===== src/rtl/ctrl_seq.sv =====
// rtl/ctrl_seq.sv - 6-state one-hot control sequencer for the 8-bit CPU (optional jump decode: CU_JMP_EN)
module ctrl_seq (
    input  logic       clk,
    input  logic       rst_n,
    input  logic       cu_en,
    input  logic [3:0] ir_ins,
    output logic [5:0] t_state,
    output logic       pc_inc,
    output logic       pc_out,
    output logic       pc_ld,
    output logic       mar_in,
    output logic       ram_out,
    output logic       ir_in,
    output logic       ir_out,
    output logic       acc_in,
    output logic       acc_out,
    output logic       b_in,
    output logic       alu_sub,
    output logic       alu_out,
    output logic       out_in,
    output logic       halt
);

    localparam logic [3:0] OP_LDA = 4'b0000;
    localparam logic [3:0] OP_ADD = 4'b0001;
    localparam logic [3:0] OP_SUB = 4'b0010;
`ifdef CU_JMP_EN
    localparam logic [3:0] OP_JMP = 4'b0011;
`endif
    localparam logic [3:0] OP_OUT = 4'b1110;
    localparam logic [3:0] OP_HLT = 4'b1111;

    typedef enum logic [5:0] {
        T1 = 6'b000001,
        T2 = 6'b000010,
        T3 = 6'b000100,
        T4 = 6'b001000,
        T5 = 6'b010000,
        T6 = 6'b100000
    } t_state_e;

    t_state_e state_q;
    logic     halt_q;
    logic     active;
    logic     hlt_dec;

    // rst_n gates the decode so the control word is quiet throughout reset, not only after the edge
    assign active  = rst_n & cu_en & ~halt_q;
    assign hlt_dec = active & (state_q == T4) & (ir_ins == OP_HLT);
    assign halt    = halt_q | hlt_dec;
    assign t_state = state_q;

    always_ff @(posedge clk or negedge rst_n) begin
        if (!rst_n) begin
            state_q <= T1;
            halt_q  <= 1'b0;
        end else if (hlt_dec) begin
            halt_q <= 1'b1;
        end else if (active) begin
            case (state_q)
                T1:      state_q <= T2;
                T2:      state_q <= T3;
                T3:      state_q <= T4;
                T4:      state_q <= T5;
                T5:      state_q <= T6;
                default: state_q <= T1;
            endcase
        end
    end

    always_comb begin
        pc_inc  = 1'b0;
        pc_out  = 1'b0;
        pc_ld   = 1'b0;
        mar_in  = 1'b0;
        ram_out = 1'b0;
        ir_in   = 1'b0;
        ir_out  = 1'b0;
        acc_in  = 1'b0;
        acc_out = 1'b0;
        b_in    = 1'b0;
        alu_sub = 1'b0;
        alu_out = 1'b0;
        out_in  = 1'b0;
        if (active) begin
            case (state_q)
                T1: begin
                    pc_out = 1'b1;
                    mar_in = 1'b1;
                end
                T2: pc_inc = 1'b1;
                T3: begin
                    ram_out = 1'b1;
                    ir_in   = 1'b1;
                end
                T4: begin
                    case (ir_ins)
                        OP_LDA, OP_ADD, OP_SUB: begin
                            ir_out = 1'b1;
                            mar_in = 1'b1;
                        end
                        OP_OUT: begin
                            acc_out = 1'b1;
                            out_in  = 1'b1;
                        end
`ifdef CU_JMP_EN
                        OP_JMP: begin
                            ir_out = 1'b1;
                            pc_ld  = 1'b1;
                        end
`endif
                        default: ;
                    endcase
                end
                T5: begin
                    case (ir_ins)
                        OP_LDA: begin
                            ram_out = 1'b1;
                            acc_in  = 1'b1;
                        end
                        OP_ADD, OP_SUB: begin
                            ram_out = 1'b1;
                            b_in    = 1'b1;
                        end
                        default: ;
                    endcase
                end
                T6: begin
                    if (ir_ins == OP_ADD || ir_ins == OP_SUB) begin
                        alu_out = 1'b1;
                        acc_in  = 1'b1;
                        alu_sub = (ir_ins == OP_SUB);
                    end
                end
                default: ;
            endcase
        end
    end

endmodule

===== config.mk =====
export PLATFORM = ihp-sg13g2
export DESIGN_NAME = ctrl_seq
export DESIGN_NICKNAME = d
export VERILOG_FILES = /design/src/rtl/ctrl_seq.sv
export SDC_FILE = /design/constraint.sdc
export NUM_CORES = 1
export LEC_CHECK = 0
export BUFFER_PORTS_ARGS = -buffer_cell sg13g2_buf_2
export CAP_MARGIN = 20
export CORE_AREA = 18 18 81 84
export CTS_CLUSTER_SIZE = 4
export DETAILED_ROUTE_END_ITERATION = 12
export DIE_AREA = 0 0 99 102
export GPL_TIMING_DRIVEN = 0
export SLEW_MARGIN = 20
export SYNTH_ARGS = -nofsm -noshare
export SYNTH_HDL_FRONTEND = slang
export SYNTH_SLANG_ARGS = --single-unit
export TNS_END_PERCENT = 5

===== constraint.sdc =====
create_clock -name clk -period 1.2 [get_ports clk]
set_input_delay 0.06 -clock clk [delete_from_list [all_inputs] [get_ports clk]]
set_output_delay 0.06 -clock clk [all_outputs]
set_load 0.02 [all_outputs]

==> summary.txt <==
Setup path
  – Worst path max stage delay: 0.19 ns
  – Family with the most delay on the worst path: buffers and inverters
  – CP max-delay cell: dfrbpq_2
  – WS Path Type: flip-flop to primary output
  – CP Max Fanout: 5
  – Worst path cell trace: nand3b_1 > buf_4 > buf_8 > or3_2 > buf_1 > nor3_1 > buf_2
  – Nature of the critical path startpoint: flip-flop
  – WP data arrival: about 1.1 ns
  – Critical Path RT: 1.14 ns
  – Buf+Inv Stages, Crit Path: 4
  – Worst Setup End Kind: primary output

Timing
  – Setup slack after layout: between 0.01 and 0.015 ns
  – Max-fanout violation count: 0
  – Slew Limit Fails: 0
  – Max Fclk: roughly 840 MHz
  – Slew @ Worst Pin: roughly 0.20 ns
  – Final hold violations: 0
  – Setup violations, final: 0
  – Final Cycle Share: ~99%
  – Worst relative slew slack: 92.1%
  – Setup Skew: slightly below 0.0002 ns
  – Min cycle time layout: 1.19 ns
  – Sum Neg Setup Slack: 0 ns
  – RSZ-0062 raised after global routing: true

Layout
  – Area Overhead vs Synth: 47.0%
  – Nets: 130
  – Share of layout cells above drive strength 1: around two fifths
  – Core Util, Final: 37.8%
  – Commonest non-fill, non-tap cell in the layout: buf_2
  – Post-route cell area: 1520 um^2
  – Most frequent cells in the layout: buf_2 (30), buf_1 (15), inv_1 (8), nand2b_1 (6), dfrbpq_1 (6)
  – Ant. Diodes: 0

Placement
  – Placed inst area: between 1000 and 1500 um^2
  – RePlAce Congestion: 0.542
  – Count of input and output buffers: 25
  – Placement Setup Slack: between 0.015 and 0.02 ns
  – Hpwl dp: around 2.1 mm

Power and ir drop
  – Clk pwr share: about an eighth
  – Final Power: 904 uW
  – Sequential Power Share: between 40% and 50%
  – Int Pwr: a little over 600 uW
  – VDD IR max: approximately 2800 uV
  – Logic gate share of total power: 40.4%
  – LEAKAGE: roughly 0.16 uW
  – Power per cell area: slightly below 600 nW/um^2
  – Switching Fraction: roughly 33%
  – Net switching power: 294 uW

CTS
  – Clk sink count: 7
  – CTS tree: done
  – Hold buffers post-CTS: 0
  – CTS Root Cell: buf_2
  – Skew-Pair Late Insertion Delay: around 0.15 ns
  – H-tree levels: 1
  – CTS Buffer Depth: 2
  – TritonCTS buffer count: 3
  – Register clock-pin slew on the reported worst setup and hold paths: around 0.05 ns

Worst hold path
  – Worst Hold Class: primary input to asynchronous set/reset pin

Die
  – Io pins: 27
  – Die W: 99 um
  – # rows: 17
  – Tap cells: 0
  – Vert. Die Dim: ~100 um
  – Initial Util: 25.7%
  – Core Region: around 4000 um^2
  – Full die area: roughly 10000 um^2

Yosys
  – Synth Register Bits: 7
  – Post-synth top area cell: dfrbpq_1
  – Area contributors post-synth: dfrbpq_1 (33%), mux2_1 (7.0%), nor4_2 (6.3%)
  – Post-synth top area share: 33.3%
  – Ys Warns: 1
  – Synthesized Nets: 81
  – Cell count after synthesis: between 70 and 80
  – Mean Syn Cell Area: approximately 14 um^2
  – Synth Cell Area: roughly 1000 um^2
  – Sequential area share after synthesis: approximately a third
  – Synth cell types: 25

Drt
  – First-pass DRT Iterations: 4
  – DRC: 0
  – Final wirelength: 2.72 mm
  – Detail Route Antenna Nets: 0
  – DRT iter0 DRCs: between 40 and 50
  – DR WL Metal3: about 1.2 mm
  – Avg WL per Cell: 22.3 um
  – Via count: 646
  – Routed vias/inst: 5.30
  – Metal2 wire length: between 1.5 and 2 mm
  – Routed wl Metal4: ~25 um

Global route
  – Largest net degree at the start of global routing: 9
  – GRT overflow: 0
  – Initial antenna violation count: 0
  – Vias in the first global route: between 600 and 700
  – First-pass GRT wire length: between 4 and 5 mm
  – Overall Global Routing Usage: just under 4%

Run status
  – Status: complete, no violations

Run
  – Max-cap viol count: 0
## power by group through the flow
stage | logic (uW) | registers (uW) | clock network, uW
floorplan | 183 | 445 | 0
global placement | 279 | 438 | 0
detailed placement | 303 | 433 | 0
CTS | 322 | 429 | 111
global route | 401 | 442 | 117
finish | 365 | 432 | 107
## registers in the layout, indices dropped and copies added (netlist names)
register,cells
halt_q,1
t_state,6
## kinds of logic after synthesis
| logic type | synth area share, % |
|---|---|
| AO/OA/AOI/OAI | 9.86 |
| buffers and inverters | 6.51 |
| flip-flops | 33.3 |
| multiplexers | 7.04 |
| other | 0.704 |
| AND/OR/NAND/NOR | 42.6 |
## layout make-up
type / instances / area [um^2]
plain buffers: 3 / 29.0
clock buffers: 3 / 27.2
clock inverters: 1 / 5.44
fillers: 275 / 2490
inverters: 7 / 38.1
multi-input cells: 56 / 648
flip-flops and latches: 7 / 345
tie cells: 1 / 7.26
repair buffers: 44 / 415
## path summary, 6_finish.rpt
kind                                        startpoint                     end  slack [ns]  depth (start not counted)
worst min register to register  t_state[4]$_DFFE_PN0P_  t_state[4]$_DFFE_PN0P_        0.35                          2
worst min-delay path                             rst_n      halt_q$_DFFE_PN0P_        0.16                          1
max in group asynchronous                        rst_n  t_state[3]$_DFFE_PN0P_        1.02                          1
worst max-delay path                halt_q$_DFFE_PN0P_                 alu_sub        0.01                          7
worst max register to register      halt_q$_DFFE_PN0P_  t_state[3]$_DFFE_PN0P_        0.18                          7
min in group clk                             ir_ins[3]      halt_q$_DFFE_PN0P_        0.25                          4
## repair_timing
item,CTS,global route
hold endpoints to repair,0,0
gates resized for setup,7,7
setup buffers,6,10
pin swaps,3,8
setup endpoints to repair,12,11
## per-layer routing
metal / GRT usage, % / vias up / part of all wire (%)
Metal1: - / 354 / -
Metal2: 10.7 / 282 / 56
Metal3: 5.57 / 10 / 43
Metal4: 0 / 0 / 0.92
Metal5: 0 / - / 0
## synth_stat cells, drive strengths merged
master,n
nor3,6
tielo,1
a21o,3
and2,2
nor4,4
nor2,4
dfrbpq,7
nand2,4
nand4,1
nand2b,6
nand3,1
nor2b,2
buf,3
inv,7
or3,3
mux2,4
a21oi,2
and3,1
or2,5
nand3b,3
o21ai,5
## through the flow
step,hold WS (ns),instances
finish,0.157,122
floorplan,0.157,74
CTS,0.153,112
detailed placement,0.315,102
global placement,0.310,99
global route,0.161,122
Power figures use the tool's default switching activity.
